--- config.mk ---
export PLATFORM = asap7
export DESIGN_NAME = fixed_point_multiplier
export DESIGN_NICKNAME = d
export VERILOG_FILES = /design/src/rtl/fixed_point_multiplier_pkg.sv /design/src/rtl/fixed_point_multiplier.sv
export SDC_FILE = /design/constraint.sdc
export NUM_CORES = 1
export LEC_CHECK = 0
export ABC_AREA = 1
export ABC_CLOCK_PERIOD_IN_PS = 300
export BUFFER_PORTS_ARGS = -buffer_cell BUFx2_ASAP7_75t_R
export CAP_MARGIN = 10
export CORE_ASPECT_RATIO = 1.1
export CORE_MARGIN = 0.5
export CORE_UTILIZATION = 61
export CORNER = BC
export DETAILED_ROUTE_END_ITERATION = 6
export GPL_TIMING_DRIVEN = 1
export PLACE_DENSITY_LB_ADDON = 0.25
export SYNTH_ARGS = -nofsm -noshare
export SYNTH_HDL_FRONTEND = slang
export SYNTH_SLANG_ARGS = --single-unit
--- constraint.sdc ---
# times in ps, capacitances in fF
create_clock -name clk -period 300 [get_ports clk]
set_input_delay 75 -clock clk [delete_from_list [all_inputs] [get_ports clk]]
set_output_delay 75 -clock clk [all_outputs]
set_load 2 [all_outputs]
--- src/rtl/fixed_point_multiplier_pkg.sv ---
// rtl/fixed_point_multiplier_pkg.sv - shared fixed-point constants and FSM encoding for the divider/multiplier pair
package fixed_point_multiplier_pkg;

  localparam int WIDTH_A_DEF = 20;
  localparam int WIDTH_B_DEF = 3;
  localparam int FRAC_DEF    = 10;

  // 1.0 in Q10.10
  localparam logic [WIDTH_A_DEF-1:0] ONE = WIDTH_A_DEF'(1) << FRAC_DEF;

  typedef enum logic [1:0] {
    IDLE = 2'd0,
    LOAD = 2'd1,
    MULT = 2'd2,
    DONE = 2'd3
  } state_t;

endpackage

--- src/rtl/fixed_point_multiplier.sv ---
// rtl/fixed_point_multiplier.sv - sequential shift-and-add Q10.10 x integer multiplier with early exit
module fixed_point_multiplier
  import fixed_point_multiplier_pkg::*;
#(
  parameter int WIDTH_A = WIDTH_A_DEF,
  parameter int WIDTH_B = WIDTH_B_DEF,
  parameter int FRAC    = FRAC_DEF
) (
  input  logic                       clk,
  input  logic                       rst_n,
  input  logic                       in_valid,
  input  logic [WIDTH_A-1:0]         in_data_1,
  input  logic [WIDTH_B-1:0]         in_data_2,
  output logic                       out_valid,
  output logic [WIDTH_A+WIDTH_B-1:0] out_data
);

  localparam int PW = WIDTH_A + WIDTH_B;

  // FRAC only labels the binary point; the arithmetic is plain integer
  if (FRAC > WIDTH_A) begin : g_frac_check
    $error("FRAC larger than WIDTH_A");
  end

  state_t              state;
  logic [PW-2:0]       mcand;
  logic [WIDTH_B-1:0]  mplr;
  logic [PW-1:0]       acc;

  logic [PW-1:0]       partial;
  logic [PW-1:0]       acc_sum;
  logic [WIDTH_B-1:0]  mplr_shr;

  always_comb begin
    partial  = '0;
    if (mplr[0]) partial = {1'b0, mcand};
    acc_sum  = acc + partial;
    mplr_shr = mplr >> 1;
  end

  always_ff @(posedge clk) begin
    if (!rst_n) begin
      state     <= IDLE;
      mcand     <= '0;
      mplr      <= '0;
      acc       <= '0;
      out_valid <= 1'b0;
      out_data  <= '0;
    end else begin
      out_valid <= 1'b0;
      case (state)
        IDLE: begin
          if (in_valid) begin
            mcand <= {{(WIDTH_B-1){1'b0}}, in_data_1};
            mplr  <= in_data_2;
            state <= LOAD;
          end
        end
        LOAD: begin
          // a held strobe keeps overwriting; the last sampled pair wins
          if (in_valid) begin
            mcand <= {{(WIDTH_B-1){1'b0}}, in_data_1};
            mplr  <= in_data_2;
          end else begin
            acc   <= '0;
            state <= MULT;
          end
        end
        MULT: begin
          acc   <= acc_sum;
          mcand <= mcand << 1;
          mplr  <= mplr_shr;
          if (mplr_shr == '0) state <= DONE;
        end
        DONE: begin
          out_valid <= 1'b1;
          out_data  <= acc;
          state     <= IDLE;
        end
        default: state <= IDLE;
      endcase
    end
  end

endmodule
### Yosys cells after proc, flatten, opt, wreduce, memory -nomap -nowiden

Cells that the tools add are included.

* add/sub/neg operators: 1
* equality and inequality tests: 7
* multiplexer cells: 12
* reduce and logical (&&, ||, !) cells: 8

Operator list (number)
* $pmux W23 S2: 1
* $mux W22: 2
* $pmux W22 S2: 1
* $add A23 B23 Y23: 1
* $mux W23: 1
* $pmux W2 S4: 1
* $mux W2: 3
* $ne A2 B2 Y1 const B: 3
* $pmux W3 S2: 1
* $eq A2 B2 Y1 const B: 2
* $reduce_and A2 Y1: 2
* $reduce_bool A2 Y1: 2
* $logic_not A3 Y1: 1
* $mux W3: 1
* $reduce_and A3 Y1: 1
* $eq A2 B1 Y1 const B: 1
* $logic_not A2 Y1: 1
* $ne A2 B1 Y1 const B: 1
* $reduce_or A2 Y1: 1
* $mux W1: 1

* register bits after elaboration: 74
* input port bits: 26
* output and inout bits: 24

### Depth between registers and ports, before layout

Gate-level depths: netlist (run 1).

* word-level depth: 4
* depth in mapped cells: 14
* gate-level depth less buffers: 12

### Worst setup path before layout (run 1)

OpenSTA, ideal clock, no wires.

* path kind: register to register
* start: register mplr[0]
* end: register acc[20]
* setup time: 13.9 ps
* arrival: 242.2 ps
* data required time: 286.1 ps
* slack: 43.9 ps
* cell stages (with the launch flop): 15
* clock period less this slack: 256.1 ps
* cell sequence: DFFHQNx1 BUFx6f BUFx4f NOR3x1 FAx1 INVx1 NAND3x1 OAI21x1 NAND2x1 AOI21x1 AOI21x1 INVx2 NAND2x1 NAND2x1 AOI21x1

* cells in the longest elaborated chain, start to end: 3

RTL lines
* from (decl): line fixed_point_multiplier.sv:27 `logic [WIDTH_B-1:0] mplr;`
* from (signal assigned): line fixed_point_multiplier.sv:55 `mplr <= in_data_2;`
* from (signal assigned): line fixed_point_multiplier.sv:63 `mplr <= in_data_2;`
* from (signal assigned): line fixed_point_multiplier.sv:72 `mplr <= mplr_shr;`
* $mux W22: line fixed_point_multiplier.sv:36 `if (mplr[0]) partial = {1'b0, mcand};`
* $add A23 B23 Y23: line fixed_point_multiplier.sv:37 `acc_sum = acc + partial;`
* $pmux W23 S2: line fixed_point_multiplier.sv:51 `case (state)`
* to (signal assigned): line fixed_point_multiplier.sv:70 `acc <= acc_sum;`
* to (decl): line fixed_point_multiplier.sv:28 `logic [PW-1:0] acc;`

Every way passes these cells.
A chain may end at the register's enable or synchronous reset.

### Worst setup path after layout (run 1)

Same ends and word-level chain as after synthesis.

==> run metrics, run 1 <==
latest clock arrival within the worst-skew pair=48 ps; Core Util, Final=between 60% and 70%; fin nets=roughly 750; worst vdd ir=6.350 mV; DP Area=between 80 and 90 µm²; Startpoint Class=flop; final instance area=between 80 and 90 µm²; max-cap violation count=0; worst path arrival time=306 ps; TritonCTS Buffers=9; final setup skew=roughly 3.3 ps; CP endpoint kind=flop; Ys Warns=1; hold crit path type=reg -> reg; hold_ws=about 49 ps; Cell Chain, Critical Path=BUFx6f, BUFx6f, NOR2x1, XOR2x2, NAND2x2, NOR2x1, NAND2x1, AOI21x1, AOI21x1, INVx2, NAND2x1, NAND2x1, AOI21x1; Syn-to-layout area delta=8.312%; Initial Utilization=about 63%; total track usage=a little under an eighth; Post-CTS Resized=0; Yosys reg bits=74; clk slew on worst S/H paths=about 17 ps; most frequent cells in the layout=NAND2x1, INVx1, AOI21x1; routed len/inst=1.693 µm; crit path buf inv count=3; Die Area=around 150 µm²; Net Count, Synth=704; Setup CP Type=reg -> reg; # IOs=50; Final Setup Violations=0; Post-CTS Hold Buffers=0; die width=11.82 µm; CORE AREA=roughly 120 µm²; CTS sink cnt=74; unrepaired setup endpoints after global routing=false; Data required, critical path=335 ps; first-pass GRT wire length=around 2300 µm; CTS tree=done; Yosys cell types=31; sequential share of the synthesized area=approximately 27%; drt pass-1 iters=4; Leak=54.71 nW; family with the most delay on the worst path=simple AND/OR/NAND/NOR gates; PortBufs=~50; synthesized area per cell=0.1161 µm²; routed wl M3=664 µm; most common cell after layout, fill and taps aside=NAND2x1; Pins Over Slew Limit=0; Tcrit/Tclk final=90.45%; number of global-route vias before repair=between 4,000 and 5,000; cell at the slowest stage of the critical path=DFFHQNx1; largest net degree at the start of global routing=between 40 and 50; M2 WL=approximately 580 µm; DR DRC count=0; Post-Syn Instances=between 600 and 700; Overflow after GRT=0; Clock Path Buffers=2; clk root buf=BUFx4; WL final=about 1400 µm; setup bufs post-CTS=0; setup_tns=0 ps; Initial DRC Count=60; n_diodes=0; CP Max Fanout=15; fillers=approximately 700; GPL Wtd Cong=approximately 0.62; H-tree depth=3; Cell Count, Final, Fillers Out=809; slowest stage delay, CP=~42 ps; vias per cell=around 6.8; Via Count=between 5,000 and 6,000; Worst-Margin Slew=between 100 and 150 ps; min Tclk post-route=roughly 270 ps; M4 wire len=between 100 and 150 µm; normalized max-slew margin=roughly 62%; ANT nets after route=0; run status=finished clean; row count=43; DP HPWL=1076 µm; Mapped Area=approximately 79 µm²; Fmax achieved=between 3 and 4 GHz; share of cells above drive strength 1=between 20% and 30%; die height=approximately 13 µm; Power Dens Cells=10,060 nW/µm²; Inst Count DP=between 700 and 800; Final Hold Viols=0
==> Yosys cell counts <==
master	n	area, µm²
INVx1	98	4.287
NAND2x2	9	1.312
OA21x2	31	3.164
NAND2x1	108	9.448
DFFHQNx1	74	21.58
AND2x2	21	1.837
BUFx2	25	1.823
OR2x2	1	0.08748
NAND3x1	2	0.3208
FAx1	1	0.2041
AND2x4	1	0.1458
AND3x2	1	0.1021
NOR2x1	52	4.549
AND3x1	5	0.4374
INVx3	1	0.07290
BUFx12f	2	0.5249
NOR3x1	6	0.9623
OR3x1	1	0.08748
XOR2x2	19	3.047
BUFx6f	2	0.2916
AO21x1	42	3.674
AOI211x1	1	0.1750
OA211x2	24	2.799
OAI22x1	2	0.2916
AO22x1	4	0.5249
NOR2x2	11	1.604
AOI21x1	78	9.098
BUFx4f	1	0.1166
MAJx2	1	0.1312
OAI21x1	48	5.599
INVx2	5	0.2916
==> through the flow <==
step | power, W | setup slack, ps
2_1_floorplan | 0.0005645 | 43.94
3_3_place_gp | 0.0005824 | 41.16
3_5_place_dp | 0.0005847 | 37.22
4_1_cts | 0.0008597 | 33.01
5_1_grt | 0.0008778 | 20.99
6_report | 0.0008563 | 28.64
==> tightest hold or removal path, cell delays in order, from the launching register on <==
cell and delay [ps]:
DFFHQNx1 40, AO21x1 16, AOI21x1 6
==> final cells by class <==
| class | instances | area [µm²] | share of cell area, % |
|---|---|---|---|
| multi-input cells | 469 | 49.60 | 58.27 |
| clock buffers | 15 | 1.925 | 2.261 |
| flip-flops and latches | 74 | 21.58 | 25.35 |
| inverters | 104 | 4.651 | 5.464 |
| well taps | 86 | 2.508 | 2.946 |
| repair buffers | 61 | 4.855 | 5.704 |
==> worst paths after layout <==
| check | startpoint | to | slack [ps] | depth (start not counted) |
|---|---|---|---|---|
| min | mplr[1]$_SDFFE_PN0P_ | mplr[1]$_SDFFE_PN0P_ | 49 | 2 |
| min reg2reg | mplr[1]$_SDFFE_PN0P_ | mplr[1]$_SDFFE_PN0P_ | 49 | 2 |
| max reg2reg | mplr[0]$_SDFFE_PN0P_ | acc[20]$_SDFFE_PN0P_ | 29 | 13 |
| max | mplr[0]$_SDFFE_PN0P_ | acc[20]$_SDFFE_PN0P_ | 29 | 13 |
==> state kept, by name, indices dropped and copies added (netlist names) <==
name       flops
acc           23
out_data      23
mcand         22
mplr           3
state          2
out_valid      1
==> where the power goes <==
group,switching [W],internal [W]
combinational,0.0000943,0.0000637
sequential,0.0000195,0.000394
clock,0.000126,0.000159
==> per-layer routing <==
layer / vias to the layer above / part of all wire (%) / track usage (%)
M7: - / 0 / 0
M6: 0 / 0 / 0
M5: 2 / 1.4 / 2.474
M4: 26 / 7.9 / 2.106
M3: 269 / 48 / 22.71
M2: 2936 / 42 / 28.75
M1: 2258 / - / -
==> logic make-up after synthesis <==
family          count (synthesis)  share of synthesized area, %
compound gates                230                         32.23
xor+xnor                       19                         3.878
fa+ha+maj                       2                        0.4267
buf+inv                       134                         9.425
flops                          74                         27.46
simple gates                  218                         26.59
Note: power is estimated with default switching activity, not from simulation.
==> run 2: changes to the inputs <==
- RECOVER_POWER: not set -> 100
==> run metrics, run 2 (synthesized netlist as in run 1, its figures left out) <==
Syn-to-layout area delta=8.071%; final instance area=84.93 µm²; NetSw=between 0.0002 and 0.00025 W; Data required, critical path=around 330 ps; switch share=roughly 28%; setup bufs post-CTS=0; Pins Over Slew Limit=0; Clock Path Buffers=2; CTS tree=done; max-cap violation count=0; Post-CTS Hold Buffers=0; power share of the clock group=about a third; drt pass-1 iters=4; Startpoint Class=flop; Final Hold Viols=0; Initial Utilization=around 63%; CP most frequent cell=NOR2x1; number of global-route vias before repair=about 5,000; Initial DRC Count=between 60 and 70; H-tree depth=3; largest net degree at the start of global routing=between 40 and 50; clk root buf=BUFx4; FF/Latch Area=21.58 µm²; share of cells above drive strength 1=~28%; most common cell after layout, fill and taps aside=NAND2x1; WL final=between 1000 and 1500 µm; family with the most delay on the worst path=buffers and inverters; Power Total=about 0.00086 W; worst setup margin=around 21 ps; Overflow after GRT=0; ANT nets after route=0; Cell Count, Final, Fillers Out=roughly 810; first-pass GRT wire length=approximately 2300 µm; fillers=700; Cell Chain, Critical Path=BUFx6f, BUFx2, NOR2x1, XOR2x2, AND2x4, INVx1, NOR2x2, INVx1, OAI21x1, NOR2x1, NOR2x1, OAI21x1, AOI21x1; crit path buf inv count=4; Post-CTS Resized=0; die width=11.82 µm; normalized max-slew margin=about half; fin nets=746; Via Count=between 5,000 and 6,000; die height=between 10 and 15 µm; combinational cell fraction of total power=a little under a fifth; setup_tns=0 ps; final setup skew=3.209 ps; hold crit path type=reg -> reg; DP Area=just over 80 µm²; CP endpoint kind=flop; Final Setup Violations=0; Power Dens Cells=slightly above 10,000 nW/µm²; Setup CP Type=reg -> reg; # IOs=50; CP Max Fanout=15; cell at the slowest stage of the critical path=DFFHQNx1; worst path arrival time=approximately 310 ps; CTS sink cnt=between 70 and 80; Fmax achieved=~3.6 GHz; run status=finished clean; slowest stage delay, CP=roughly 43 ps; Die Area=between 150 and 200 µm²; PortBufs=49; min Tclk post-route=around 280 ps; CORE AREA=~120 µm²; latest clock arrival within the worst-skew pair=47 ps; DR DRC count=0; GPL Wtd Cong=roughly 0.62; worst vdd ir=about 6.4 mV; multi-input logic area=between 40 and 50 µm²; TritonCTS Buffers=9; row count=43; most frequent cells in the layout=NAND2x1, INVx1, AOI21x1; vias per cell=just under 7; n_diodes=0; routed len/inst=between 1.5 and 2 µm; DP HPWL=around 1100 µm; Int Power=about 0.0006 W; total track usage=a little under an eighth; biggest regs=acc: 23 flops, out_data: 23 flops, mcand: 22 flops; unrepaired setup endpoints after global routing=false; dpl ws=approximately 37 ps; Reg power frac=48.3%; Tcrit/Tclk final=about 93%; Leak=54.44 nW; Inst Count DP=between 700 and 800; Worst-Margin Slew=163.4 ps; clk slew on worst S/H paths=around 17 ps
[run 2: stage by stage]
stage | hold slack, ps | utilization, %
finish | 48.74 | 68.07
CTS | 48.84 | 68.22
floorplan | 45.64 | -
global placement | 48.42 | 66.68
detailed placement | 48.41 | 66.68
global route | 48.99 | 68.07
[run 2: worst min-delay path: cells and delay by family (launching register included)]
| family | cells | cell delay [ps] |
|---|---|---|
| flops | 1 | 40 |
| compound gates | 2 | 21 |
[run 2: metal layers]
layer	track usage, %	wire length [µm]	vias to the layer above
M1	-	-	2258
M2	28.75	577	2930
M3	22.71	666	261
M4	2.106	108	30
M5	2.474	19	2
M6	0	0	0
M7	0	0	-
[run 2: layout make-up]
class,instances,share of cell area (%)
well taps,86,2.953
repair buffers,61,5.562
clock buffers,15,2.266
inverters,104,5.476
flip-flops and latches,74,25.41
multi-input cells,469,58.33
[run 2: final timing paths]
check                             from              endpoint  slack (ps)  cells after the start
setup / recovery  mplr[0]$_SDFFE_PN0P_  acc[18]$_SDFFE_PN0P_          21                     13
setup reg to reg  mplr[0]$_SDFFE_PN0P_  acc[18]$_SDFFE_PN0P_          21                     13
hold reg to reg   mplr[1]$_SDFFE_PN0P_  mplr[1]$_SDFFE_PN0P_          49                      2
hold / removal    mplr[1]$_SDFFE_PN0P_  mplr[1]$_SDFFE_PN0P_          49                      2
[run 2: power by group through the flow]
stage          clock, W  combinational (W)  sequential [W]
6_report       0.000285           0.000157        0.000413
5_1_grt        0.000299           0.000164        0.000414
4_1_cts        0.000288           0.000158        0.000413
3_5_place_dp          0           0.000158        0.000427
3_3_place_gp          0           0.000156        0.000426
2_1_floorplan         0           0.000141        0.000423
==> run 3: changes to the inputs <==
- CELL_PAD_IN_SITES_DETAIL_PLACEMENT: not set -> 1
- CELL_PAD_IN_SITES_GLOBAL_PLACEMENT: not set -> 1
- CORE_UTILIZATION: 61 -> 48
- SLEW_MARGIN: not set -> 20
==> run metrics, run 3 (synthesized netlist as in run 1, its figures left out) <==
Post-CTS Hold Buffers=0; n_diodes=0; Initial Utilization=between 40% and 50%; die width=approximately 13 µm; min Tclk post-route=275.0 ps; switch share=between 20 and 30%; CORE AREA=roughly 160 µm²; number of global-route vias before repair=approximately 5,400; vias per cell=around 6.6; Syn-to-layout area delta=7.607%; fillers=roughly 1,200; DR DRC count=0; DP HPWL=~1200 µm; Post-CTS Resized=0; Core Util, Final=between 50 and 60%; most common cell after layout, fill and taps aside=NAND2x1; M4 wire len=roughly 78 µm; Leak=between 50 and 60 nW; Die Area=approximately 190 µm²; Tcrit/Tclk final=between 90% and 100%; setup bufs post-CTS=0; total track usage=10.26%; # IOs=50; PortBufs=between 40 and 50; fin nets=around 750; worst path arrival time=311 ps; hold crit path type=reg -> reg; first-pass GRT wire length=between 2000 and 3000 µm; CTS tree=done; max-cap violation count=0; cell at the slowest stage of the critical path=DFFHQNx1; share of cells above drive strength 1=a little over a quarter; Power Dens Cells=9335 nW/µm²; unrepaired setup endpoints after global routing=false; Overflow after GRT=0; Final Setup Violations=0; setup_tns=0 ps; die height=14.42 µm; Fmax achieved=about 3.6 GHz; power share of the clock group=around 28%; biggest regs=acc: 23 flops, out_data: 23 flops, mcand: 22 flops; Via Count=~5,400; ANT nets after route=0; Initial DRC Count=75; most frequent cells in the layout=NAND2x1, INVx1, AOI21x1; row count=49; run status=finished clean; Data required, critical path=about 340 ps; Startpoint Class=flop; routed len/inst=about 1.9 µm; crit path buf inv count=3; Clock Path Buffers=2; H-tree depth=3; Int Power=between 0.0005 and 0.0006 W; family with the most delay on the worst path=simple AND/OR/NAND/NOR gates; CP Max Fanout=12; M2 WL=approximately 700 µm; clk root buf=BUFx4; Worst-Margin Slew=about 160 ps; FF/Latch Area=21.58 µm²; multi-input logic area=a little under 50 µm²; CTS sink cnt=74; Setup CP Type=reg -> reg; NetSw=roughly 0.00024 W; Reg power frac=52.4%; GPL Wtd Cong=about 0.58; normalized max-slew margin=between 50% and 60%; combinational cell fraction of total power=roughly a fifth; clk slew on worst S/H paths=16 ps; CP endpoint kind=flop; Pins Over Slew Limit=0; drt pass-1 iters=3; TritonCTS Buffers=9; final setup skew=approximately 2.8 ps; latest clock arrival within the worst-skew pair=approximately 47 ps; Cell Chain, Critical Path=BUFx6f, NOR2x1, FAx1, INVx1, NAND3x1, OAI21x1, NAND2x1, AOI21x1, AOI21x1, INVx2, NAND2x1, NAND2x1, AOI21x1; worst vdd ir=2.878 mV; slowest stage delay, CP=just under 50 ps; largest net degree at the start of global routing=48; Final Hold Viols=0; routed wl M3=760 µm; WL final=approximately 1500 µm
[run 3: path summary, 6_finish.rpt]
check,from,end,slack (ps),depth (start not counted)
setup / recovery,mplr[0]$_SDFFE_PN0P_,acc[20]$_SDFFE_PN0P_,25,13
hold / removal,mplr[1]$_SDFFE_PN0P_,mplr[1]$_SDFFE_PN0P_,50,2
setup reg to reg,mplr[0]$_SDFFE_PN0P_,acc[20]$_SDFFE_PN0P_,25,13
hold reg to reg,mplr[1]$_SDFFE_PN0P_,mplr[1]$_SDFFE_PN0P_,50,2
[run 3: area by class of cell]
class | count | share of cell area, %
Tap cell | 98 | 3.379
Clock buffer | 13 | 1.534
Sequential cell | 74 | 25.52
Timing Repair Buffer | 61 | 5.621
Inverter | 104 | 5.500
Multi-Input combinational cell | 469 | 58.45
[run 3: per-layer routing]
metal  vias up  global-route usage [%]  share of wire (%)
M7           -                       0                  0
M6           0                       0                  0
M5           0                   2.016                1.2
M4          26                   2.302                5.1
M3         166                   20.82                 49
M2        2997                   24.49                 44
M1        2256                       -                  -
[run 3: stage by stage]
stage / setup WS, ps / std cells / total power, W / instance area (µm²) / hold WS [ps]
floorplan: 43.94 / 677 / 0.0005645 / 78.59 / 45.64
global placement: 40.85 / 806 / 0.0005836 / 83.49 / 49.44
detailed placement: 35.14 / 806 / 0.0005862 / 83.49 / 50.39
CTS: 33.01 / 819 / 0.0007941 / 84.78 / 49.61
global route: 12.15 / 819 / 0.0008112 / 84.56 / 48.93
finish: 24.96 / 819 / 0.0007894 / 84.56 / 49.63
[run 3: power by group through the flow]
stage / clock network, W / registers (W) / logic [W]
detailed placement: 0 / 0.000427 / 0.000159
global route: 0.000232 / 0.000415 / 0.000165
global placement: 0 / 0.000427 / 0.000157
floorplan: 0 / 0.000423 / 0.000141
finish: 0.000219 / 0.000414 / 0.000157
CTS: 0.000221 / 0.000414 / 0.000159
[run 3: tightest hold or removal path: stages (launching register included)]
cell and delay (ps):
DFFHQNx1 40, AO21x1 16, AOI21x1 6
